Note: the PDK is modified. The flow below ran on IHP SG13G2 with a modified .lib file, in which the cells' delays, pin capacitances and power were randomly rescaled. The results are therefore not those of the original IHP SG13G2. The other PDK files (.lef, .gds, wire RC) are unchanged.

**src/rtl/hazard_ctrl_if.sv**
```systemverilog
// Hazard controller bundle: register-address/control fields coming from the
// pipeline registers and the stall/flush/forward controls going back to them.
// The master side is the pipeline datapath, the slave side is hazard_ctrl.
interface hazard_ctrl_if;
  logic [4:0] rs1D_i;
  logic [4:0] rs2D_i;
  logic [4:0] rs1E_i;
  logic [4:0] rs2E_i;
  logic [4:0] rdE_i;
  logic [1:0] result_srcE_i;
  logic       pc_srcE_i;
  logic [4:0] rdM_i;
  logic       reg_writeM_i;
  logic       mem_reqM_i;
  logic [4:0] rdW_i;
  logic       reg_writeW_i;

  logic       stallF_o;
  logic       stallD_o;
  logic       flushD_o;
  logic       stallE_o;
  logic       flushE_o;
  logic       stallM_o;
  logic       flushW_o;
  logic [1:0] forward_aE_o;
  logic [1:0] forward_bE_o;
  logic       busy_o;

  modport master (
    output rs1D_i, rs2D_i, rs1E_i, rs2E_i, rdE_i, result_srcE_i, pc_srcE_i,
           rdM_i, reg_writeM_i, mem_reqM_i, rdW_i, reg_writeW_i,
    input  stallF_o, stallD_o, flushD_o, stallE_o, flushE_o, stallM_o,
           flushW_o, forward_aE_o, forward_bE_o, busy_o
  );

  modport slave (
    input  rs1D_i, rs2D_i, rs1E_i, rs2E_i, rdE_i, result_srcE_i, pc_srcE_i,
           rdM_i, reg_writeM_i, mem_reqM_i, rdW_i, reg_writeW_i,
    output stallF_o, stallD_o, flushD_o, stallE_o, flushE_o, stallM_o,
           flushW_o, forward_aE_o, forward_bE_o, busy_o
  );
endinterface

```
**src/rtl/hazard_ctrl.sv**
```systemverilog
// Pipeline hazard controller for the 5-stage core.
// Produces stall/flush enables for the F/D/E/M/W pipeline registers, the
// E-stage forwarding selects, and sequences fixed-latency data-memory waits.
// Optional build macro HAZARD_PERF_EN adds stall/branch-flush event counters.
module hazard_ctrl #(
  parameter int unsigned MEM_WAIT_CYCLES = 0,
  parameter int unsigned CNT_WIDTH       = 4
) (
  input  logic        clk_i,
  input  logic        rst_ni,
  hazard_ctrl_if.slave hz
`ifdef HAZARD_PERF_EN
  ,
  output logic [31:0] stall_cnt_o,
  output logic [31:0] flush_cnt_o
`endif
);

  typedef enum logic [1:0] {
    INIT = 2'd0,
    IDLE = 2'd1,
    WAIT = 2'd2
  } state_t;

  localparam logic                 MEM_WAIT_EN = (MEM_WAIT_CYCLES != 0);
  // The IDLE cycle that accepts the request is itself a stall cycle, so the
  // counter is loaded with one less than the total wait.
  localparam logic [CNT_WIDTH-1:0] WAIT_LOAD   =
    (MEM_WAIT_CYCLES != 0) ? CNT_WIDTH'(MEM_WAIT_CYCLES - 1) : '0;

  state_t               state;
  state_t               state_next;
  logic [CNT_WIDTH-1:0] cnt;
  logic [CNT_WIDTH-1:0] cnt_next;
  logic                 mem_stall;
  logic                 lw_stall;

  logic       stall_f;
  logic       stall_d;
  logic       flush_d;
  logic       stall_e;
  logic       flush_e;
  logic       stall_m;
  logic       flush_w;
  logic [1:0] fwd_a;
  logic [1:0] fwd_b;
  logic       busy;

  // M-stage result has priority over W; x0 is hardwired zero and never forwards.
  function automatic logic [1:0] fwd_sel(
    input logic [4:0] rs,
    input logic [4:0] rd_m,
    input logic       we_m,
    input logic [4:0] rd_w,
    input logic       we_w
  );
    logic [1:0] sel;
    sel = 2'b00;
    if (we_m && (rd_m != 5'd0) && (rd_m == rs)) begin
      sel = 2'b10;
    end else if (we_w && (rd_w != 5'd0) && (rd_w == rs)) begin
      sel = 2'b01;
    end
    return sel;
  endfunction

  // Memory-wait state register and counter, synchronous active-low reset.
  always_ff @(posedge clk_i) begin
    if (!rst_ni) begin
      state <= INIT;
      cnt   <= '0;
    end else begin
      state <= state_next;
      cnt   <= cnt_next;
    end
  end

  // Next-state logic for the memory wait sequencer and the resulting stall.
  always_comb begin
    state_next = state;
    cnt_next   = cnt;
    mem_stall  = 1'b0;
    unique case (state)
      INIT: begin
        state_next = IDLE;
      end
      IDLE: begin
        if (hz.mem_reqM_i && MEM_WAIT_EN) begin
          state_next = WAIT;
          cnt_next   = WAIT_LOAD;
          mem_stall  = 1'b1;
        end
      end
      WAIT: begin
        if (cnt != '0) begin
          mem_stall = 1'b1;
          cnt_next  = cnt - CNT_WIDTH'(1);
        end else begin
          state_next = IDLE;
        end
      end
      default: begin
        state_next = INIT;
      end
    endcase
  end

  // Load-use detection: a load in E whose destination is read by the op in D.
  always_comb begin
    lw_stall = (hz.result_srcE_i == 2'b01) && (hz.rdE_i != 5'd0) &&
               ((hz.rdE_i == hz.rs1D_i) || (hz.rdE_i == hz.rs2D_i));
  end

  // Output priority: reset, INIT, memory stall, redirect, load-use.
  always_comb begin
    stall_f = 1'b0;
    stall_d = 1'b0;
    flush_d = 1'b0;
    stall_e = 1'b0;
    flush_e = 1'b0;
    stall_m = 1'b0;
    flush_w = 1'b0;
    fwd_a   = 2'b00;
    fwd_b   = 2'b00;
    busy    = 1'b0;
    if (!rst_ni) begin
      flush_d = 1'b1;
      flush_e = 1'b1;
    end else begin
      fwd_a = fwd_sel(hz.rs1E_i, hz.rdM_i, hz.reg_writeM_i, hz.rdW_i, hz.reg_writeW_i);
      fwd_b = fwd_sel(hz.rs2E_i, hz.rdM_i, hz.reg_writeM_i, hz.rdW_i, hz.reg_writeW_i);
      busy  = (state == WAIT);
      if (state == INIT) begin
        flush_d = 1'b1;
        flush_e = 1'b1;
      end else if (mem_stall) begin
        // E is frozen, so branch and load-use decisions are simply re-made
        // once the wait releases.
        stall_f = 1'b1;
        stall_d = 1'b1;
        stall_e = 1'b1;
        stall_m = 1'b1;
        flush_w = 1'b1;
      end else if (hz.pc_srcE_i) begin
        flush_d = 1'b1;
        flush_e = 1'b1;
      end else if (lw_stall) begin
        stall_f = 1'b1;
        stall_d = 1'b1;
        flush_e = 1'b1;
      end
    end
  end

  assign hz.stallF_o     = stall_f;
  assign hz.stallD_o     = stall_d;
  assign hz.flushD_o     = flush_d;
  assign hz.stallE_o     = stall_e;
  assign hz.flushE_o     = flush_e;
  assign hz.stallM_o     = stall_m;
  assign hz.flushW_o     = flush_w;
  assign hz.forward_aE_o = fwd_a;
  assign hz.forward_bE_o = fwd_b;
  assign hz.busy_o       = busy;

`ifdef HAZARD_PERF_EN
  logic branch_flush;

  // A redirect flush counts only when it actually wins the priority chain.
  always_comb begin
    branch_flush = rst_ni && (state != INIT) && !mem_stall && hz.pc_srcE_i;
  end

  // Free-running event counters, cleared by reset and wrapping naturally.
  always_ff @(posedge clk_i) begin
    if (!rst_ni) begin
      stall_cnt_o <= '0;
      flush_cnt_o <= '0;
    end else begin
      if (stall_f) begin
        stall_cnt_o <= stall_cnt_o + 32'd1;
      end
      if (branch_flush) begin
        flush_cnt_o <= flush_cnt_o + 32'd1;
      end
    end
  end
`endif

endmodule

```
**src/flat_wrapper.sv**
```systemverilog
// flat-port wrapper written by rule: the top's interface ports become plain ports
module hazard_ctrl_flat 
#(
  parameter int unsigned MEM_WAIT_CYCLES = 0,
  parameter int unsigned CNT_WIDTH       = 4
)
  (clk_i, rst_ni, hz_rs1D_i, hz_rs2D_i, hz_rs1E_i, hz_rs2E_i, hz_rdE_i, hz_result_srcE_i, hz_pc_srcE_i, hz_rdM_i, hz_reg_writeM_i, hz_mem_reqM_i, hz_rdW_i, hz_reg_writeW_i, hz_stallF_o, hz_stallD_o, hz_flushD_o, hz_stallE_o, hz_flushE_o, hz_stallM_o, hz_flushW_o, hz_forward_aE_o, hz_forward_bE_o, hz_busy_o);
  hazard_ctrl_if hz_i ();
  input  logic clk_i;
  input  logic rst_ni;
  input wire logic [$bits(hz_i.rs1D_i)-1:0] hz_rs1D_i;
  input wire logic [$bits(hz_i.rs2D_i)-1:0] hz_rs2D_i;
  input wire logic [$bits(hz_i.rs1E_i)-1:0] hz_rs1E_i;
  input wire logic [$bits(hz_i.rs2E_i)-1:0] hz_rs2E_i;
  input wire logic [$bits(hz_i.rdE_i)-1:0] hz_rdE_i;
  input wire logic [$bits(hz_i.result_srcE_i)-1:0] hz_result_srcE_i;
  input wire logic [$bits(hz_i.pc_srcE_i)-1:0] hz_pc_srcE_i;
  input wire logic [$bits(hz_i.rdM_i)-1:0] hz_rdM_i;
  input wire logic [$bits(hz_i.reg_writeM_i)-1:0] hz_reg_writeM_i;
  input wire logic [$bits(hz_i.mem_reqM_i)-1:0] hz_mem_reqM_i;
  input wire logic [$bits(hz_i.rdW_i)-1:0] hz_rdW_i;
  input wire logic [$bits(hz_i.reg_writeW_i)-1:0] hz_reg_writeW_i;
  output wire logic [$bits(hz_i.stallF_o)-1:0] hz_stallF_o;
  output wire logic [$bits(hz_i.stallD_o)-1:0] hz_stallD_o;
  output wire logic [$bits(hz_i.flushD_o)-1:0] hz_flushD_o;
  output wire logic [$bits(hz_i.stallE_o)-1:0] hz_stallE_o;
  output wire logic [$bits(hz_i.flushE_o)-1:0] hz_flushE_o;
  output wire logic [$bits(hz_i.stallM_o)-1:0] hz_stallM_o;
  output wire logic [$bits(hz_i.flushW_o)-1:0] hz_flushW_o;
  output wire logic [$bits(hz_i.forward_aE_o)-1:0] hz_forward_aE_o;
  output wire logic [$bits(hz_i.forward_bE_o)-1:0] hz_forward_bE_o;
  output wire logic [$bits(hz_i.busy_o)-1:0] hz_busy_o;
  assign hz_i.rs1D_i = hz_rs1D_i;
  assign hz_i.rs2D_i = hz_rs2D_i;
  assign hz_i.rs1E_i = hz_rs1E_i;
  assign hz_i.rs2E_i = hz_rs2E_i;
  assign hz_i.rdE_i = hz_rdE_i;
  assign hz_i.result_srcE_i = hz_result_srcE_i;
  assign hz_i.pc_srcE_i = hz_pc_srcE_i;
  assign hz_i.rdM_i = hz_rdM_i;
  assign hz_i.reg_writeM_i = hz_reg_writeM_i;
  assign hz_i.mem_reqM_i = hz_mem_reqM_i;
  assign hz_i.rdW_i = hz_rdW_i;
  assign hz_i.reg_writeW_i = hz_reg_writeW_i;
  assign hz_stallF_o = hz_i.stallF_o;
  assign hz_stallD_o = hz_i.stallD_o;
  assign hz_flushD_o = hz_i.flushD_o;
  assign hz_stallE_o = hz_i.stallE_o;
  assign hz_flushE_o = hz_i.flushE_o;
  assign hz_stallM_o = hz_i.stallM_o;
  assign hz_flushW_o = hz_i.flushW_o;
  assign hz_forward_aE_o = hz_i.forward_aE_o;
  assign hz_forward_bE_o = hz_i.forward_bE_o;
  assign hz_busy_o = hz_i.busy_o;
  hazard_ctrl #(.MEM_WAIT_CYCLES(MEM_WAIT_CYCLES), .CNT_WIDTH(CNT_WIDTH)) u_core (.clk_i(clk_i), .rst_ni(rst_ni), .hz(hz_i));
endmodule
```
**config.mk**
```make
export PLATFORM = ihp-sg13g2
export DESIGN_NAME = hazard_ctrl_flat
export DESIGN_NICKNAME = d
export VERILOG_FILES = /design/src/rtl/hazard_ctrl_if.sv /design/src/rtl/hazard_ctrl.sv /design/src/flat_wrapper.sv
export SDC_FILE = /design/constraint.sdc
export NUM_CORES = 1
export LEC_CHECK = 0
export ABC_AREA = 1
export BUFFER_PORTS_ARGS = -buffer_cell sg13g2_buf_2
export CORE_AREA = 20 20 83 86
export DETAILED_ROUTE_END_ITERATION = 8
export DIE_AREA = 0 0 103 106
export LIB_FILES = /design/modified/sg13g2_stdcell_typ_1p20V_25C.lib
export SYNTH_ARGS = -nofsm -noshare
export SYNTH_HDL_FRONTEND = slang
export SYNTH_SLANG_ARGS = --single-unit
```
**constraint.sdc**
```tcl
create_clock -name clk_i -period 0.8 [get_ports clk_i]
set_clock_uncertainty 0.05 [all_clocks]
set_input_delay 0.04 -clock clk_i [delete_from_list [all_inputs] [get_ports clk_i]]
set_output_delay 0.04 -clock clk_i [all_outputs]
set_load 0.005 [all_outputs]
```
**ihp-sg13g2_excerpts/config.mk**
```make
# From ihp-sg13g2/config.mk (excerpt)
# The design's config.mk overrides what is set with ?=.
export DONT_USE_CELLS += \
sg13g2_lgcp_1 \
sg13g2_sighold \
sg13g2_slgcp_1 \
sg13g2_dfrbp_2
export IO_PLACER_V ?= Metal2
export IO_PLACER_H ?= Metal3
export CORE_MARGIN ?= 17.5
export PLACE_DENSITY ?= 0.65
export MIN_ROUTING_LAYER    ?= Metal2
export MAX_ROUTING_LAYER    ?= Metal5
```
**ihp-sg13g2_excerpts/tech.lef**
```lef
# From ihp-sg13g2/lef/sg13g2_tech.lef (excerpt)
LAYER Metal1
  TYPE ROUTING ;
  DIRECTION HORIZONTAL ;
  PITCH 0.42 ;
  WIDTH 0.16 ;
END Metal1
LAYER Metal2
  TYPE ROUTING ;
  DIRECTION VERTICAL ;
  PITCH 0.48 ;
  WIDTH 0.20 ;
END Metal2
LAYER Metal3
  TYPE ROUTING ;
  DIRECTION HORIZONTAL ;
  PITCH 0.42 ;
  WIDTH 0.20 ;
END Metal3
LAYER Metal4
  TYPE ROUTING ;
  DIRECTION VERTICAL ;
  PITCH 0.48 ;
  WIDTH 0.20 ;
END Metal4
LAYER Metal5
  TYPE ROUTING ;
  DIRECTION HORIZONTAL ;
  PITCH 0.42 ;
  WIDTH 0.20 ;
END Metal5
# From ihp-sg13g2/lef/sg13g2_stdcell.lef (excerpt)
SITE CoreSite
  CLASS CORE ;
  SIZE 0.48 BY 3.78 ;
END CoreSite
```
**ihp-sg13g2_excerpts/setRC.tcl**
```tcl
# From ihp-sg13g2/setRC.tcl (excerpt)
# Resistance in kohm and capacitance in pF, per um of wire. Final timing uses extracted values instead.
set_layer_rc -layer Metal2 -resistance 2.53519E-03 -capacitance 1.69121E-04
set_layer_rc -layer Metal3 -resistance 1.54329E-03 -capacitance 1.82832E-04
set_layer_rc -layer Metal4 -resistance 6.31424E-04 -capacitance 1.66454E-04
set_layer_rc -layer Metal5 -resistance 6.84051E-04 -capacitance 8.57431E-05
set_wire_rc -signal -resistance 2.07259E-03 -capacitance 1.73072E-04
set_wire_rc -clock -resistance 2.48603E-03 -capacitance 1.44812E-04
```
**ihp-sg13g2_excerpts/modified/cells.lib**
```liberty
/* Modified .lib (not the original IHP SG13G2 values) */
/* An excerpt, not the whole library; the values are the modified ones that the flow read. Cells:
   for some kinds of gate, the type with the most instances after synthesis of the first run. It
   also covers part of the worst setup path after layout of the first run. Delay tables are given
   for some arcs of that path, cut to the rows and columns near its slews and loads. Of an arc's
   conditions, only those that set its delay on the path are kept. The other tables are samples, cut
   to their first index points. Everything else is left out. */
/* /design/modified/sg13g2_stdcell_typ_1p20V_25C.lib (modified) */
library (sg13g2_stdcell_typ_1p20V_25C) {
  delay_model : table_lookup;
  capacitive_load_unit (1,pf);
  leakage_power_unit : "1pW";
  time_unit : "1ns";
  voltage_unit : "1V";
  nom_voltage : 1.2;
  power_lut_template (POWER_7x7ds1) {
    variable_1 : input_transition_time;
    variable_2 : total_output_net_capacitance;
  }
  lu_table_template (TIMING_DELAY_7x7ds1) {
    variable_1 : input_net_transition;
    variable_2 : total_output_net_capacitance;
  }
  cell (sg13g2_a21oi_1) {
    area : 9.072;
    cell_leakage_power : 147.675;
    pin (Y) {
      direction : "output";
      function : "!((A1*A2)+B1)";
      timing () {
        related_pin : "A1";
        timing_sense : negative_unate;
        timing_type : combinational;
        cell_rise (TIMING_DELAY_7x7ds1) {
          index_1 ("0.0186, 0.0966");
          index_2 ("0.001, 0.0234");
          values ( \
            "0.0328371, 0.125092", \
            "0.0508535, 0.147813" \
          );
        }
      }
    }
    pin (A1) {
      direction : "input";
      capacitance : 0.00367698;
    }
    pin (A2) {
      direction : "input";
      capacitance : 0.00372038;
    }
    pin (B1) {
      direction : "input";
      capacitance : 0.00351151;
    }
  }
  cell (sg13g2_buf_1) {
    area : 7.2576;
    cell_leakage_power : 216.221;
    pin (X) {
      direction : "output";
      function : "A";
    }
    pin (A) {
      direction : "input";
      capacitance : 0.00194652;
    }
  }
  cell (sg13g2_buf_2) {
    area : 9.072;
    pin (X) {
      direction : "output";
      function : "A";
      timing () {
        related_pin : "A";
        timing_sense : positive_unate;
        timing_type : combinational;
        cell_rise (TIMING_DELAY_7x7ds1) {
          index_1 ("0.0186, 0.0966, 0.174");
          index_2 ("0.001, 0.0468");
          values ( \
            "0.058311, 0.13125", \
            "0.0972487, 0.171312", \
            "0.122442, 0.198046" \
          );
        }
      }
    }
    pin (A) {
      direction : "input";
      capacitance : 0.00225256;
    }
  }
  cell (sg13g2_dfrbpq_1) {
    area : 48.9888;
    cell_leakage_power : 1209.92;
    pin (Q) {
      direction : "output";
      function : "IQ";
      timing () {
        related_pin : "CLK";
        timing_sense : non_unate;
        timing_type : rising_edge;
        cell_rise (TIMING_DELAY_7x7ds1) {
          index_1 ("0.0186, 0.0966, 0.174");
          index_2 ("0.001, 0.0234");
          values ( \
            "0.0984766, 0.13958", \
            "0.122146, 0.163612", \
            "0.138318, 0.179707" \
          );
        }
      }
    }
    pin (CLK) {
      direction : "input";
      capacitance : 0.00318513;
    }
    pin (D) {
      direction : "input";
      capacitance : 0.00163256;
    }
    pin (RESET_B) {
      direction : "input";
      capacitance : 0.00584966;
    }
    ff (IQ,IQN) {
      clear : "RESET_B'";
      clocked_on : "CLK";
      next_state : "D";
    }
  }
  cell (sg13g2_inv_1) {
    area : 5.4432;
    cell_leakage_power : 131.677;
    pin (Y) {
      direction : "output";
      function : "!(A)";
      timing () {
        related_pin : "A";
        timing_sense : negative_unate;
        timing_type : combinational;
        cell_rise (TIMING_DELAY_7x7ds1) {
          index_1 ("0.0186, 0.0966");
          index_2 ("0.001, 0.0234");
          values ( \
            "0.0224155, 0.0925376", \
            "0.0434184, 0.138843" \
          );
        }
      }
    }
    pin (A) {
      direction : "input";
      capacitance : 0.00312552;
    }
  }
  cell (sg13g2_nand2_1) {
    area : 7.2576;
    cell_leakage_power : 141.367;
    pin (Y) {
      direction : "output";
      function : "!(A*B)";
      timing () {
        related_pin : "A";
        timing_sense : negative_unate;
        timing_type : combinational;
        cell_fall (TIMING_DELAY_7x7ds1) {
          index_1 ("0.0186, 0.0966");
          index_2 ("0.001, 0.0234, 0.039");
          values ( \
            "0.0192956, 0.0794509, 0.120245", \
            "0.033876, 0.105983, 0.147313" \
          );
        }
      }
      timing () {
        related_pin : "B";
        timing_sense : negative_unate;
        timing_type : combinational;
        cell_rise (TIMING_DELAY_7x7ds1) {
          index_1 ("0.0186, 0.0966");
          index_2 ("0.001, 0.0234");
          values ( \
            "0.0169466, 0.0577517", \
            "0.0334314, 0.0854227" \
          );
        }
      }
      internal_power () {
        related_pin : "B";
        rise_power (POWER_7x7ds1) {
          index_1 ("0.0186, 0.0966, 0.174");
          index_2 ("0.001, 0.0234, 0.039");
          values ( \
            "0.00295395, 0.00317737, 0.00314", \
            "0.00272294, 0.00297123, 0.0029791", \
            "0.00289911, 0.00287784, 0.00293404" \
          );
        }
      }
    }
    pin (A) {
      direction : "input";
      capacitance : 0.00331882;
    }
    pin (B) {
      direction : "input";
      capacitance : 0.00342484;
    }
  }
  cell (sg13g2_nand2_2) {
    area : 10.8864;
    pin (Y) {
      direction : "output";
      function : "!(A*B)";
      timing () {
        related_pin : "A";
        timing_sense : negative_unate;
        timing_type : combinational;
        cell_fall (TIMING_DELAY_7x7ds1) {
          index_1 ("0.0186, 0.0966");
          index_2 ("0.001, 0.0468");
          values ( \
            "0.0177658, 0.0822317", \
            "0.0311451, 0.108726" \
          );
        }
      }
    }
    pin (A) {
      direction : "input";
      capacitance : 0.00643036;
    }
    pin (B) {
      direction : "input";
      capacitance : 0.0065701;
    }
  }
  cell (sg13g2_nor2_1) {
    area : 7.2576;
    cell_leakage_power : 132.678;
    pin (Y) {
      direction : "output";
      function : "!(A+B)";
      internal_power () {
        related_pin : "B";
        rise_power (POWER_7x7ds1) {
          index_1 ("0.0186, 0.0966");
          index_2 ("0.001, 0.0234");
          values ( \
            "0.00279114, 0.00331319", \
            "0.0026869, 0.0029967" \
          );
        }
      }
    }
    pin (A) {
      direction : "input";
      capacitance : 0.00367922;
    }
    pin (B) {
      direction : "input";
      capacitance : 0.00353206;
    }
  }
  cell (sg13g2_nor2b_1) {
    area : 9.072;
    pin (Y) {
      direction : "output";
      function : "!(A+!B_N)";
      timing () {
        related_pin : "A";
        timing_sense : negative_unate;
        timing_type : combinational;
        cell_rise (TIMING_DELAY_7x7ds1) {
          index_1 ("0.0186, 0.0966, 0.174");
          index_2 ("0.001, 0.0234, 0.039");
          values ( \
            "0.0254318, 0.121023, 0.185944", \
            "0.041943, 0.146419, 0.211423", \
            "0.0508437, 0.170497, 0.236526" \
          );
        }
      }
    }
    pin (A) {
      direction : "input";
      capacitance : 0.00353741;
    }
    pin (B_N) {
      direction : "input";
      capacitance : 0.00274178;
    }
  }
  cell (sg13g2_o21ai_1) {
    area : 9.072;
    cell_leakage_power : 340.662;
    pin (Y) {
      direction : "output";
      function : "!((A1+A2)*B1)";
      timing () {
        related_pin : "A1";
        timing_sense : negative_unate;
        timing_type : combinational;
        cell_rise (TIMING_DELAY_7x7ds1) {
          index_1 ("0.0186, 0.0966");
          index_2 ("0.001, 0.0234, 0.039");
          values ( \
            "0.0507995, 0.169957, 0.251548", \
            "0.0724647, 0.194584, 0.276391" \
          );
        }
      }
    }
    pin (A1) {
      direction : "input";
      capacitance : 0.00360756;
    }
    pin (A2) {
      direction : "input";
      capacitance : 0.00357444;
    }
    pin (B1) {
      direction : "input";
      capacitance : 0.0034343;
    }
  }
  cell (sg13g2_tiehi) {
    area : 7.2576;
    cell_leakage_power : 123.681;
    pin (L_HI) {
      direction : "output";
      function : "1";
    }
  }
  cell (sg13g2_xnor2_1) {
    area : 14.5152;
    cell_leakage_power : 479.127;
    pin (Y) {
      direction : "output";
      function : "!(A^B)";
      timing () {
        related_pin : "A";
        timing_sense : positive_unate;
        timing_type : combinational;
        when : "B";
        cell_rise (TIMING_DELAY_7x7ds1) {
          index_1 ("0.0186, 0.0966");
          index_2 ("0.001, 0.0234");
          values ( \
            "0.0605276, 0.116949", \
            "0.0862453, 0.143485" \
          );
        }
      }
      internal_power () {
        related_pin : "B";
        rise_power (POWER_7x7ds1) {
          index_1 ("0.0186, 0.0966, 0.174");
          index_2 ("0.001, 0.0234, 0.039");
          values ( \
            "0.0081933, 0.00815925, 0.00797336", \
            "0.00784599, 0.00800837, 0.00796891", \
            "0.00785174, 0.00802273, 0.00796609" \
          );
        }
      }
    }
    pin (A) {
      direction : "input";
      capacitance : 0.00517205;
    }
    pin (B) {
      direction : "input";
      capacitance : 0.00468125;
    }
  }
}
```
# results with the modified .lib
Word level (Yosys, flattened, before mapping):

Index checks and enable logic that the tools add are counted.

* bits in registers: 6
* input port bits: 43
* output and inout bits: 12
* word-level logic and storage cells: 57

* add/subtract/negate cells: 1
* eq/ne operators: 10
* multiplexer cells: 27
* bitwise gates (word level): 1
* reduce and logical (&&, ||, !) cells: 16

Operators by type and width (number)
* 5-bit equality test: 6
* 1-bit two-way mux: 21
* 5-bit nonzero test: 3
* 2-bit two-way mux: 5
* 1-bit logical AND: 8
* 2-bit one-hot mux with 3 select lines: 1
* 2-bit by 1-bit equality test with 1-bit output, second input constant: 2
* 2-bit AND reduction: 2
* 4-bit nonzero test: 1
* 4-bit by 1-bit subtractor with 4-bit output, second input constant: 1
* 2-bit equality test, second input constant: 1
* 2-bit logical NOT: 1
* 2-bit inequality test, second input constant: 1
* 1-bit logical OR: 1
* 1-bit NOT: 1

Logic depth before layout (Yosys ltp):

Gate-level depths: netlist of the first run.

* word-level depth: 8
* depth in mapped cells: 10

Worst setup path before layout of the first run:

OpenSTA, ideal clock, no wires.

* path type: input to output
* start: input port hz_rs2D_i[4]
* end: output port hz_stallF_o
* data arrival time: 0.389 ns
* required time: 0.710 ns
* setup slack: 0.321 ns
* stages on the path: 10
* buffers on the path: 1
* cells stage by stage: inv_2 nand2b_1 nand2_1 nand2_1 nor2b_1 nand2_1 nand2_1 nand2_2 nor2b_1 buf_1

* longest elaborated chain between the ends: 8

Ends and longest elaborated chain
* start: declaration: RTL line flat_wrapper.sv:12 `input wire logic [$bits(hz_i.rs2D_i)-1:0] hz_rs2D_i;`
* 5-bit equality test: RTL line hazard_ctrl.sv:111 `((hz.rdE_i == hz.rs1D_i) || (hz.rdE_i == hz.rs2D_i));`
* 1-bit logical OR: RTL line hazard_ctrl.sv:111
* 1-bit logical AND: RTL line hazard_ctrl.sv:110 `lw_stall = (hz.result_srcE_i == 2'b01) && (hz.rdE_i != 5'd0) &&`
* 1-bit two-way mux (5 in series)
* end: declaration: RTL line flat_wrapper.sv:23 `output wire logic [$bits(hz_i.stallF_o)-1:0] hz_stallF_o;`

No other way between the ends.

Worst setup path after layout of the first run:

* start: input port hz_rdE_i[0]
* end: output port hz_stallF_o

* longest elaborated chain between the ends: 8
* elaborated cells on any way between the ends: 11

Ends and longest elaborated chain
* start: declaration: RTL line flat_wrapper.sv:15 `input wire logic [$bits(hz_i.rdE_i)-1:0] hz_rdE_i;`
* 5-bit equality test / 5-bit nonzero test (equally long branches): RTL line hazard_ctrl.sv:111, hazard_ctrl.sv:110
* 1-bit logical OR / 1-bit logical AND (equally long branches): RTL line hazard_ctrl.sv:111, hazard_ctrl.sv:110
* 1-bit logical AND *: RTL line hazard_ctrl.sv:110
* 1-bit two-way mux *: RTL line hazard_ctrl.sv:147 `end else if (lw_stall) begin`
* 1-bit two-way mux *: RTL line hazard_ctrl.sv:144 `end else if (hz.pc_srcE_i) begin`
* 1-bit two-way mux *: RTL line hazard_ctrl.sv:136 `end else if (mem_stall) begin`
* 1-bit two-way mux *: RTL line hazard_ctrl.sv:133 `if (state == INIT) begin`
* 1-bit two-way mux *: RTL line hazard_ctrl.sv:126 `if (!rst_ni) begin`

Mark *: on every way between the ends. The rest lies on a longest branch, timed or not.

Use of the excerpt's cells after synthesis of the first run:

Instances and area
* xnor2_1: number 15, total area 217.7 um^2
* nand2_1: number 14, total area 101.6 um^2
* nor2_1: number 9, total area 65.3 um^2
* buf_1: number 6, total area 43.5 um^2
* inv_1: number 4, total area 21.8 um^2
* nor2b_1: number 3, total area 27.2 um^2
* a21oi_1: number 2, total area 18.1 um^2
* dfrbpq_1: number 1, total area 49.0 um^2
* nand2_2: number 1, total area 10.9 um^2
* o21ai_1: number 1, total area 9.1 um^2
* tiehi: number 1, total area 7.3 um^2
* other types (9): number 37, total area 401.0 um^2
* total: number 94, total area 972.5 um^2

Worst setup path after layout of the first run, arc by arc:

Extracted parasitics: loads include the wires, and delays are computed at the effective capacitance, not at the whole load.

* path type: input to output
* input arrival: 0.0400 ns

Arcs
* buf_2: timing arc A->X, edge in and out rise->rise, input wire delay 0.0000 ns, input transition 0.0001 ns, fanout 4, load capacitance 0.0192 pF, cell delay 0.0778 ns
* xnor2_1: timing arc A->Y, edge in and out rise->rise, input wire delay 0.0001 ns, input transition 0.0502 ns, fanout 1, load capacitance 0.0055 pF, cell delay 0.0823 ns
* nand2_1: timing arc A->Y, edge in and out rise->fall, input wire delay 0.0001 ns, input transition 0.0625 ns, fanout 1, load capacitance 0.0063 pF, cell delay 0.0434 ns
* nor2b_1: timing arc A->Y, edge in and out fall->rise, input wire delay 0.0001 ns, input transition 0.0341 ns, fanout 1, load capacitance 0.0055 pF, cell delay 0.0484 ns
* nand2_1: timing arc A->Y, edge in and out rise->fall, input wire delay 0.0001 ns, input transition 0.0464 ns, fanout 1, load capacitance 0.0039 pF, cell delay 0.0327 ns
* nand2_1: timing arc B->Y, edge in and out fall->rise, input wire delay 0.0000 ns, input transition 0.0245 ns, fanout 1, load capacitance 0.0084 pF, cell delay 0.0319 ns
* nand2_2: timing arc A->Y, edge in and out rise->fall, input wire delay 0.0001 ns, input transition 0.0297 ns, fanout 2, load capacitance 0.0088 pF, cell delay 0.0309 ns
* nor2b_1: timing arc A->Y, edge in and out fall->rise, input wire delay 0.0001 ns, input transition 0.0263 ns, fanout 2, load capacitance 0.0076 pF, cell delay 0.0556 ns
* buf_2: timing arc A->X, edge in and out rise->rise, input wire delay 0.0001 ns, input transition 0.0573 ns, fanout 1, load capacitance 0.0080 pF, cell delay 0.0888 ns

* data arrival time: 0.5325 ns
* required time: 0.7100 ns
* setup slack: 0.1775 ns

# results with the modified .lib
==> results of run 1 <==
[per-stage QoR]
stage                     power (mW)  cell area, sq um    util
after floorplan               0.2078             994.3       -
after global placement        0.3284              1395  0.3697
after detailed placement      0.3338              1395  0.3697
after CTS                     0.3346              1395  0.3697
after global routing          0.3590              1395  0.3697
final                         0.3353              1395  0.3697
[cell type report]
cell class	count	area, sq um	share of cell area
tie	5	36.29	0.02601
sequential	1	48.99	0.03511
timing repair buffer	49	444.5	0.3186
multi-input combinational	80	836.4	0.5995
inverter	5	29.03	0.02081
[cell usage in the layout (no fill, tap or decap)]
cell type and count:
sg13g2_a21oi_1 2, sg13g2_nor3_1 6, sg13g2_xnor2_1 15, sg13g2_xor2_1 9, sg13g2_nor2_1 9, sg13g2_nand2b_1 10
sg13g2_tielo 4, sg13g2_inv_2 1, sg13g2_buf_2 49, sg13g2_dfrbpq_1 1, sg13g2_nor2b_1 3, sg13g2_nand2_2 1
sg13g2_nand2_1 14, sg13g2_tiehi 1, sg13g2_nor4_1 1, sg13g2_inv_1 4, sg13g2_o21ai_1 1, sg13g2_nor3_2 1
sg13g2_nand3_1 5, sg13g2_nand3b_1 3
[how the worst max path moves through the flow]
| stage | cells after the start | endpoint |
|---|---|---|
| global route | 9 | hz_stallD_o |
| floorplan | 10 | hz_stallF_o |
| finish | 9 | hz_stallF_o |
| CTS | 6 | hz_forward_aE_o[1] |
| detailed placement | 6 | hz_forward_aE_o[1] |
| global placement | 9 | hz_stallD_o |
[per-layer routing]
layer   track usage  part of all wire
Metal5            0                 0
Metal4            0            0.0012
Metal3      0.07176              0.54
Metal2      0.09103              0.46
[power groups by stage]
| stage | Sequential [mW] | Combinational, mW | Clock, mW |
|---|---|---|---|
| global route | 0.0681 | 0.291 | 0 |
| CTS | 0.0679 | 0.267 | 0 |
| detailed placement | 0.0679 | 0.266 | 0 |
| global placement | 0.0680 | 0.260 | 0 |
| floorplan | 0.0679 | 0.140 | 0 |
[logic make-up (layout without fill, tap and decap cells)]
kind of cell | after synthesis | in the layout | share of synthesized area
DFF | 1 | 1 | 0.05037
and+or+nand+nor | 53 | 53 | 0.4739
AOI/OAI and AO/OA | 3 | 3 | 0.02799
xor gates and xnor gates | 24 | 24 | 0.3582
other | 2 | 5 | 0.01493
buffers and inverters | 11 | 54 | 0.07463
[cell usage after synthesis]
| library cell | count | area, sq um |
|---|---|---|
| sg13g2_a21oi_1 | 2 | 18.14 |
| sg13g2_dfrbpq_1 | 1 | 48.99 |
| sg13g2_nand3_1 | 5 | 45.36 |
| sg13g2_nor3_2 | 1 | 16.33 |
| sg13g2_nand2_1 | 14 | 101.6 |
| sg13g2_nand2_2 | 1 | 10.89 |
| sg13g2_nor3_1 | 6 | 54.43 |
| sg13g2_nor4_1 | 1 | 10.89 |
| sg13g2_tielo | 1 | 7.258 |
| sg13g2_buf_1 | 6 | 43.55 |
| sg13g2_nand3b_1 | 3 | 38.10 |
| sg13g2_inv_2 | 1 | 7.258 |
| sg13g2_tiehi | 1 | 7.258 |
| sg13g2_nand2b_1 | 10 | 90.72 |
| sg13g2_nor2b_1 | 3 | 27.22 |
| sg13g2_o21ai_1 | 1 | 9.072 |
| sg13g2_nor2_1 | 9 | 65.32 |
| sg13g2_xor2_1 | 9 | 130.6 |
| sg13g2_inv_1 | 4 | 21.77 |
| sg13g2_xnor2_1 | 15 | 217.7 |
==> insert_results.sql, run 1 <==
INSERT INTO impl_metrics (metric_group, metric, value, unit) VALUES
('synthesis', 'synth_area', '972.5', 'sq um'),
('power_and_ir_drop', 'power.share.sequential', '0.203', ''),
('drt', 'drt-vias-per-instance', '4.807', ''),
('critical_path', 'timing.critical_path.buf_inv', '2', ''),
('synthesis', 'ys_warn_count', '1', ''),
('final_layout', 'drive_above_1_share', '0.3714', ''),
('critical_path', 'worstPathRequired', '0.71', 'ns'),
('global_route', 'grt_usage', '0.04007', ''),
('power_and_ir_drop', 'power.largest_group', 'combinational cells', ''),
('final_layout', 'final_net_count', '185', ''),
('die', 'design.core.area', '3774', 'sq um'),
('die', 'die_h', '106', 'um'),
('sta', 'layout_min_cycle_time', '0.6225', 'ns'),
('final_layout', 'area_delta_synth_final', '43.47', '%'),
('sta', 'worst-slew-pin-transition', '0.09357', 'ns'),
('placement', 'dp_hpwl', '3.048', 'mm'),
('critical_path', 'crit_family', 'simple AND/OR/NAND/NOR gates', ''),
('synthesis', 'post_synth_inst_count', '94', ''),
('sta', 'finalMaxSlewViolations', '0', ''),
('sta', 'fin_hold_ws', '0.09364', 'ns'),
('power_and_ir_drop', 'switching_share', '0.3288', ''),
('critical_path', 'worstSetupPathType', 'in2out', ''),
('drt', 'wl_per_cell', '23.15', 'um'),
('global_route', 'first_global_vias', '734', ''),
('power_and_ir_drop', 'power-per-cell-area', '240.3', 'nW/um^2'),
('min_path', 'timing.hold.worst.start', 'rst_ni', ''),
('sta', 'setup_violations', '0', ''),
('clock_tree', 'post-cts-setup-buffers', '0', ''),
('drt', 'routedLengthmetal2', '1.477', 'mm'),
('power_and_ir_drop', 'power.net_switching', '110.2', 'uW'),
('critical_path', 'cpPeakStageDelay', '0.09', 'ns'),
('drt', 'drtPass1Iterations', '4', ''),
('min_path', 'hold_path.class', 'in2reg', ''),
('job', 'timing.max_cap.violations', '0', ''),
('min_path', 'worst_case_hold_path_end_point', 'u_core.state[0]', ''),
('placement', 'routabilityCongestion', '0.6067', ''),
('power_and_ir_drop', 'internal-power', '224.7', 'uW'),
('critical_path', 'crit_path_end_kind', 'output pin', ''),
('final_layout', 'largestRegisters', 'u_core.state x1', ''),
('synthesis', 'seq_area_frac_synth', '0.05037', ''),
('final_layout', 'num-fill-cells', '279', ''),
('power_and_ir_drop', 'power.combinational.total', '267', 'uW'),
('synthesis', 'synth_seq_cells', '1', ''),
('drt', 'routed_length_on_metal3', '1.760', 'mm'),
('power_and_ir_drop', 'ir_drop', '975.7', 'uV'),
('power_and_ir_drop', 'leakage', '320.4', 'nW'),
('placement', 'place_ws', '0.1797', 'ns'),
('drt', 'metal4WireLength', '4', 'um'),
('power_and_ir_drop', 'comb_power_share', '0.797', ''),
('critical_path', 'critical_path.cell_chain', 'buf_2 -> xnor2_1 -> nand2_1 -> nor2b_1 -> nand2_1 -> nand2_1 -> nand2_2 -> nor2b_1 -> buf_2', ''),
('die', 'die_area', '10920', 'sq um'),
('global_route', 'total_grt_overflow', '0', ''),
('sta', 'setup_ws', '0.1775', 'ns'),
('drt', 'num_vias', '673', ''),
('placement', 'placedCellCount', '140', ''),
('die', 'initial_utilization', '0.2577', ''),
('drt', 'totalWireLength', '3.241', 'mm'),
('critical_path', 'worst_setup_path_startpoint', 'hz_rdE_i[0]', ''),
('critical_path', 'most_frequent_cell_on_the_critical_path', 'sg13g2_nand2_1', ''),
('die', 'boundaryPins', '55', ''),
('synthesis', 'postSynthAreaPerCell', '10.35', 'sq um'),
('final_layout', 'num_antenna_cells', '0', ''),
('clock_tree', 'cts_hold_buf', '0', ''),
('run_status', 'outcome', 'finished clean', ''),
('power_and_ir_drop', 'sequentialPower', '67.9', 'uW'),
('placement', 'port_buffers', '49', ''),
('critical_path', 'critPathArrivalTime', '0.53', 'ns'),
('global_route', 'grt_max_degree', '5', ''),
('sta', 'timing.final.crit_share', '0.7782', ''),
('global_route', 'grt_pass1_wl', '4.852', 'mm'),
('min_path', 'whs_path_depth', '1', '');
(Power assumes the default switching activity.)
==> run 2, diff against run 1 <==
--- a/config.mk
+++ b/config.mk
@@ -5,7 +5,7 @@
 export SDC_FILE = /design/constraint.sdc
 export NUM_CORES = 1
 export LEC_CHECK = 0
-export ABC_AREA = 1
+export ABC_AREA = 0
 export BUFFER_PORTS_ARGS = -buffer_cell sg13g2_buf_2
 export CORE_AREA = 20 20 83 86
 export DETAILED_ROUTE_END_ITERATION = 8
# results with the modified .lib
==> run 2 against run 1 <==
Sequential power about the same. Cell count decreased by 19%. Largest cell class unchanged. Via count decreased by 14%. Setup slack got worse by 0.11 ns.
==> insert_results.sql, run 2 <==
INSERT INTO impl_metrics (metric_group, metric, value, unit) VALUES
('drt', 'routed_length_on_metal3', '1.742', 'mm'),
('power_and_ir_drop', 'switching_share', '0.3122', ''),
('critical_path', 'cp-start-kind', 'input pin', ''),
('clock_tree', 'cts_hold_buf', '0', ''),
('global_route', 'grt_pass1_wl', '4.406', 'mm'),
('synthesis', 'seq_area_frac_synth', '0.05974', ''),
('final_layout', 'layoutNonFillerInstCount', '114', ''),
('final_layout', 'max_flop_register', 'u_core.state', ''),
('drt', 'drt-vias-per-instance', '5.088', ''),
('run_status', 'outcome', 'finished clean', ''),
('power_and_ir_drop', 'internal-power', '203.4', 'uW'),
('final_layout', 'drive_above_1_share', '0.4298', ''),
('min_path', 'hold_path.class', 'in2reg', ''),
('synthesis', 'post_synthesis_cell_type_with_the_largest_combined_area', 'sg13g2_xor2_1', ''),
('final_layout', 'num_antenna_cells', '0', ''),
('sta', 'worst-slew-pin-transition', '0.1470', 'ns'),
('final_layout', 'final_net_count', '159', ''),
('drt', 'drtPass1Iterations', '4', ''),
('die', 'tapCellCount', '0', ''),
('final_layout', 'most-common-layout-cells', '49 x sg13g2_buf_2, 20 x sg13g2_xor2_1, 10 x sg13g2_xnor2_1, 7 x sg13g2_nor3_1, 5 x sg13g2_nand3_1', ''),
('sta', 'fanout_violations', '0', ''),
('global_route', 'grt_usage', '0.03709', ''),
('critical_path', 'crit_path_end_kind', 'output pin', ''),
('placement', 'post_dp_cell_area', '1243', 'sq um'),
('synthesis', 'synth.top_cells.by_area', 'sg13g2_xor2_1 35%, sg13g2_xnor2_1 18%, sg13g2_nor3_1 7.7%', ''),
('final_layout', 'finalInstanceArea', '1243', 'sq um'),
('drt', 'antenna_violating_nets_post_route', '0', ''),
('global_route', 'total_grt_overflow', '0', ''),
('placement', 'placedCellCount', '114', ''),
('die', 'die_h', '106', 'um'),
('synthesis', 'top_reg_cell_synth', 'sg13g2_dfrbpq_1', ''),
('sta', 'timing.final.crit_share', '0.9154', ''),
('final_layout', 'mostFrequentLayoutCell', 'sg13g2_buf_2', ''),
('drt', 'remaining_drc_errors', '0', ''),
('sta', 'finalMaxSlewViolations', '0', ''),
('final_layout', 'largest_register_ff_count', '1', ''),
('sta', 'setup_violations', '0', ''),
('power_and_ir_drop', 'power.share.sequential', '0.229', ''),
('power_and_ir_drop', 'power.net_switching', '92.45', 'uW'),
('synthesis', 'synth_commonest_cells', '20 x sg13g2_xor2_1, 10 x sg13g2_xnor2_1, 7 x sg13g2_nor3_1', ''),
('global_route', 'first_global_vias', '632', ''),
('power_and_ir_drop', 'power.largest_group', 'combinational cells', ''),
('power_and_ir_drop', 'ir_drop', '929.3', 'uV'),
('placement', 'dp_hpwl', '2.838', 'mm'),
('global_route', 'grt_max_degree', '6', ''),
('placement', 'routabilityCongestion', '0.6074', ''),
('die', 'design.core.area', '3774', 'sq um'),
('global_route', 'grt_antenna_before_repair', '0', ''),
('synthesis', 'netlist-cell-type-count', '18', ''),
('critical_path', 'critPathArrivalTime', '0.64', 'ns'),
('placement', 'port_buffers', '49', ''),
('power_and_ir_drop', 'power-per-cell-area', '238.3', 'nW/um^2'),
('clock_tree', 'clk_pin_slew_worst_paths', '0', 'ns'),
('critical_path', 'path_max_fanout', '3', ''),
('sta', 'max_freq', '1.365', 'GHz'),
('drt', 'routedLengthmetal2', '1.256', 'mm'),
('placement', 'place_ws', '0.06920', 'ns'),
('drt', 'wl_per_cell', '26.58', 'um'),
('drt', 'initialDrtViolationCount', '36', ''),
('critical_path', 'worstSetupPathType', 'in2out', ''),
('clock_tree', 'post-cts-setup-buffers', '0', ''),
('synthesis', 'ys_warn_count', '1', ''),
('power_and_ir_drop', 'leakage', '347.3', 'nW'),
('critical_path', 'worstPathRequired', '0.71', 'ns'),
('synthesis', 'post_synth_inst_count', '68', ''),
('synthesis', 'postSynthAreaPerCell', '12.06', 'sq um'),
('sta', 'layout_min_cycle_time', '0.7323', 'ns'),
('die', 'initial_utilization', '0.2173', ''),
('job', 'timing.max_cap.violations', '0', ''),
('power_and_ir_drop', 'comb_power_share', '0.770', ''),
('power_and_ir_drop', 'power.combinational.total', '228', 'uW'),
('sta', 'rsz0062_at_grt', 'no', ''),
('drt', 'num_vias', '580', ''),
('synthesis', 'synth.top_cell.area_share', '0.3540', ''),
('drt', 'totalWireLength', '3.030', 'mm'),
('synthesis', 'synth_area', '820.1', 'sq um'),
('synthesis', 'synth_seq_cells', '1', ''),
('die', 'boundaryPins', '55', ''),
('sta', 'setup_ws', '0.06766', 'ns'),
('power_and_ir_drop', 'overall_power_after_layout', '296.2', 'uW'),
('clock_tree', 'ctsResizeCount', '0', ''),
('power_and_ir_drop', 'sequentialPower', '67.9', 'uW'),
('sta', 'max-slew-margin-rel', '0.9414', ''),
('die', 'die_width', '103', 'um'),
('die', 'die_area', '10920', 'sq um'),
('die', 'fp-row-count', '16', ''),
('sta', 'timing.final.hold_violations', '0', ''),
('drt', 'metal4WireLength', '31', 'um'),
('final_layout', 'area_delta_synth_final', '51.55', '%'),
('final_layout', 'largestRegisters', 'u_core.state x1', ''),
('sta', 'fin_tns_setup', '0', 'ns'),
('synthesis', 'yosys.cell_count.top_type', 'sg13g2_xor2_1', '');
run 2: cell count changes after synthesis, sizes merged:
cell	change
nand2	-15
xor2	+11
nand2b	-9
nor2	-7
xnor2	-5
inv	-4
a21oi	-2
and2	+2
nand3b	-2
nor2b	-2
nor4	+2
o21ai	+2
or4	+2
a22oi	+1
run 2: worst max-delay path, cell delays in order:
cell,delay [ns]
sg13g2_buf_2,0.08
sg13g2_or4_1,0.08
sg13g2_o21ai_1,0.06
sg13g2_nor4_1,0.16
sg13g2_and2_1,0.13
sg13g2_buf_2,0.08
run 2: logic make-up after synthesis:
group / Yosys count / share of synthesized area
compound gates: 4 / 0.04642
xor+xnor: 30 / 0.5310
buf+inv: 7 / 0.05974
flops: 1 / 0.05974
other cells: 2 / 0.01770
simple gates: 24 / 0.2854
run 2: per-stage QoR:
step	utilization	hold WS (ns)
global placement	0.3293	0.1025
floorplan	-	0.06183
detailed placement	0.3293	0.1058
finish	0.3293	0.1014
global route	0.3293	0.1097
CTS	0.3293	0.1065
run 2: path summary, 6_finish.rpt:
path              cells after the start                  to  slack [ns]   startpoint
setup / recovery                      6  hz_forward_bE_o[1]        0.07  hz_rdM_i[2]
hold / removal                        1     u_core.state[0]        0.10       rst_ni
run 2: power groups by stage:
stage / logic (mW) / registers (mW) / clock network [mW]
floorplan: 0.108 / 0.0679 / 0
global placement: 0.221 / 0.0679 / 0
detailed placement: 0.225 / 0.0679 / 0
CTS: 0.226 / 0.0679 / 0
global route: 0.246 / 0.0680 / 0
run 2: cell type report:
type                       count  area (sq um)
tie                            5         36.29
sequential                     1         48.99
multi-input combinational     58         707.6
inverter                       1         5.443
fill                         267          2531
timing repair buffer          49         444.5
run 2: per-layer routing:
layer / track usage / part of all wire / vias up
Metal1: - / - / 312
Metal2: 0.07678 / 0.41 / 262
Metal3: 0.07176 / 0.57 / 6
Metal4: 0 / 0.010 / 0
Metal5: 0 / 0 / -
==> run 3, diff against run 2 <==
--- a/config.mk
+++ b/config.mk
@@ -11,6 +11,7 @@
 export DETAILED_ROUTE_END_ITERATION = 8
 export DIE_AREA = 0 0 103 106
 export LIB_FILES = /design/modified/sg13g2_stdcell_typ_1p20V_25C.lib
+export RECOVER_POWER = 100
 export SYNTH_ARGS = -nofsm -noshare
 export SYNTH_HDL_FRONTEND = slang
 export SYNTH_SLANG_ARGS = --single-unit
# results with the modified .lib
==> run 3 against run 2 <==
First-iteration DRC count is 8.3% lower. Hold slack better by 0.023 ns. Global-route usage is the same. Routed wire length decreased by 0.43%. Core utilization fell by 0.43 points. Setup slack got worse by 0.014 ns. Total power decreased by 0.67%. Critical path depth is the same. Flip-flop and latch count unchanged. Largest cell class unchanged.
==> insert_results.sql, run 3 (synthesis results as in run 2) <==
INSERT INTO impl_metrics (metric_group, metric, value, unit) VALUES
('final_layout', 'max_flop_register', 'u_core.state', ''),
('final_layout', 'most-common-layout-cells', '40 x sg13g2_buf_2, 20 x sg13g2_xor2_1, 10 x sg13g2_xnor2_1, 9 x sg13g2_buf_1, 7 x sg13g2_nor3_1', ''),
('die', 'die_area', '10920', 'sq um'),
('drt', 'drt-vias-per-instance', '5.070', ''),
('clock_tree', 'cts_hold_buf', '0', ''),
('global_route', 'grt_usage', '0.03709', ''),
('final_layout', 'largest_register_ff_count', '1', ''),
('drt', 'totalWireLength', '3.017', 'mm'),
('critical_path', 'worstSetupPathType', 'in2out', ''),
('min_path', 'hold_path.class', 'in2reg', ''),
('power_and_ir_drop', 'switching_share', '0.3147', ''),
('die', 'die_h', '106', 'um'),
('critical_path', 'cp-start-kind', 'input pin', ''),
('critical_path', 'cp-endpoint', 'hz_forward_bE_o[1]', ''),
('die', 'design.core.area', '3774', 'sq um'),
('drt', 'antenna_violating_nets_post_route', '0', ''),
('power_and_ir_drop', 'leakage', '346.8', 'nW'),
('drt', 'initialDrtViolationCount', '33', ''),
('final_layout', 'area_delta_synth_final', '49.56', '%'),
('global_route', 'grt_max_degree', '6', ''),
('drt', 'routedLengthmetal2', '1.278', 'mm'),
('final_layout', 'mostFrequentLayoutCell', 'sg13g2_buf_2', ''),
('power_and_ir_drop', 'power.share.sequential', '0.231', ''),
('final_layout', 'largestRegisters', 'u_core.state x1', ''),
('sta', 'fanout_violations', '0', ''),
('clock_tree', 'clk_pin_slew_worst_paths', '0', 'ns'),
('sta', 'worst-slew-pin-transition', '0.1477', 'ns'),
('placement', 'place_ws', '0.06920', 'ns'),
('placement', 'dp_hpwl', '2.838', 'mm'),
('power_and_ir_drop', 'comb_power_share', '0.768', ''),
('sta', 'setup_ws', '0.05367', 'ns'),
('global_route', 'grt_pass1_wl', '4.406', 'mm'),
('sta', 'rsz0062_at_grt', 'no', ''),
('drt', 'routed_length_on_metal3', '1.726', 'mm'),
('power_and_ir_drop', 'power.net_switching', '92.58', 'uW'),
('drt', 'drtPass1Iterations', '4', ''),
('die', 'fp-row-count', '16', ''),
('sta', 'timing.final.crit_share', '0.9329', ''),
('placement', 'port_buffers', '49', ''),
('critical_path', 'crit_path_end_kind', 'output pin', ''),
('run_status', 'outcome', 'finished clean', ''),
('global_route', 'grt_antenna_before_repair', '0', ''),
('power_and_ir_drop', 'power-per-cell-area', '239.8', 'nW/um^2'),
('clock_tree', 'post-cts-setup-buffers', '0', ''),
('global_route', 'first_global_vias', '632', ''),
('placement', 'routabilityCongestion', '0.6074', ''),
('final_layout', 'drive_above_1_share', '0.3509', ''),
('final_layout', 'num_antenna_cells', '0', ''),
('final_layout', 'finalInstanceArea', '1227', 'sq um'),
('critical_path', 'worstPathRequired', '0.71', 'ns'),
('final_layout', 'layoutNonFillerInstCount', '114', ''),
('job', 'timing.max_cap.violations', '0', ''),
('placement', 'placedCellCount', '114', ''),
('die', 'die_width', '103', 'um'),
('power_and_ir_drop', 'ir_drop', '952.2', 'uV'),
('sta', 'max_freq', '1.340', 'GHz'),
('critical_path', 'path_max_fanout', '3', ''),
('power_and_ir_drop', 'power.combinational.total', '226', 'uW'),
('drt', 'num_vias', '578', ''),
('critical_path', 'worst_setup_path_startpoint', 'hz_rdM_i[2]', ''),
('sta', 'timing.final.hold_violations', '0', ''),
('min_path', 'timing.hold.worst.start', 'rst_ni', ''),
('sta', 'max-slew-margin-rel', '0.9411', ''),
('power_and_ir_drop', 'sequentialPower', '67.9', 'uW'),
('sta', 'finalMaxSlewViolations', '0', ''),
('final_layout', 'final_net_count', '159', ''),
('critical_path', 'critPathArrivalTime', '0.66', 'ns'),
('sta', 'fin_tns_setup', '0', 'ns'),
('power_and_ir_drop', 'internal-power', '201.2', 'uW'),
('clock_tree', 'ctsResizeCount', '0', ''),
('placement', 'post_dp_cell_area', '1243', 'sq um'),
('die', 'initial_utilization', '0.2173', ''),
('global_route', 'total_grt_overflow', '0', ''),
('sta', 'layout_min_cycle_time', '0.7463', 'ns'),
('power_and_ir_drop', 'power.largest_group', 'combinational cells', ''),
('drt', 'routed.top_layer', 'Metal4', ''),
('drt', 'metal4WireLength', '12', 'um'),
('die', 'tapCellCount', '0', ''),
('sta', 'setup_violations', '0', ''),
('die', 'boundaryPins', '55', ''),
('final_layout', 'utilization', '0.3250', ''),
('drt', 'remaining_drc_errors', '0', ''),
('drt', 'wl_per_cell', '26.46', 'um');
## run 3: cell type report
cell class	instances	area, sq um
timing repair buffer	49	428.2
multi-input combinational	58	707.6
sequential	1	48.99
fill	273	2547
tie	5	36.29
inverter	1	5.443
## run 3: how the worst min path moves through the flow
stage                      end  slack [ns]  cells past startpoint
3_5_place_dp   u_core.state[0]        0.11                      1
2_1_floorplan  u_core.state[0]        0.06                      1
3_3_place_gp   u_core.state[0]        0.10                      1
5_1_grt        u_core.state[0]        0.14                      1
6_report       u_core.state[0]        0.12                      1
4_1_cts        u_core.state[0]        0.11                      1
## run 3: critical path: stages
cell	delay, ns
sg13g2_buf_2	0.08
sg13g2_or4_1	0.08
sg13g2_o21ai_1	0.06
sg13g2_nor4_1	0.16
sg13g2_and2_1	0.13
sg13g2_buf_1	0.09
## run 3: metrics by stage
| step | total power, mW | hold slack, ns |
|---|---|---|
| 3_5_place_dp | 0.2931 | 0.1058 |
| 5_1_grt | 0.3117 | 0.1386 |
| 2_1_floorplan | 0.1754 | 0.06183 |
| 4_1_cts | 0.2939 | 0.1065 |
| 3_3_place_gp | 0.2891 | 0.1025 |
| 6_report | 0.2942 | 0.1246 |
## run 3: metal layers
layer / vias up / GRT usage
Metal5: - / 0
Metal4: 0 / 0
Metal3: 4 / 0.07176
Metal2: 261 / 0.07678
Metal1: 313 / -
## run 3: power by group through the flow
stage / clock, mW / sequential, mW / combinational (mW)
2_1_floorplan: 0 / 0.0679 / 0.108
3_3_place_gp: 0 / 0.0679 / 0.221
3_5_place_dp: 0 / 0.0679 / 0.225
4_1_cts: 0 / 0.0679 / 0.226
5_1_grt: 0 / 0.0680 / 0.244
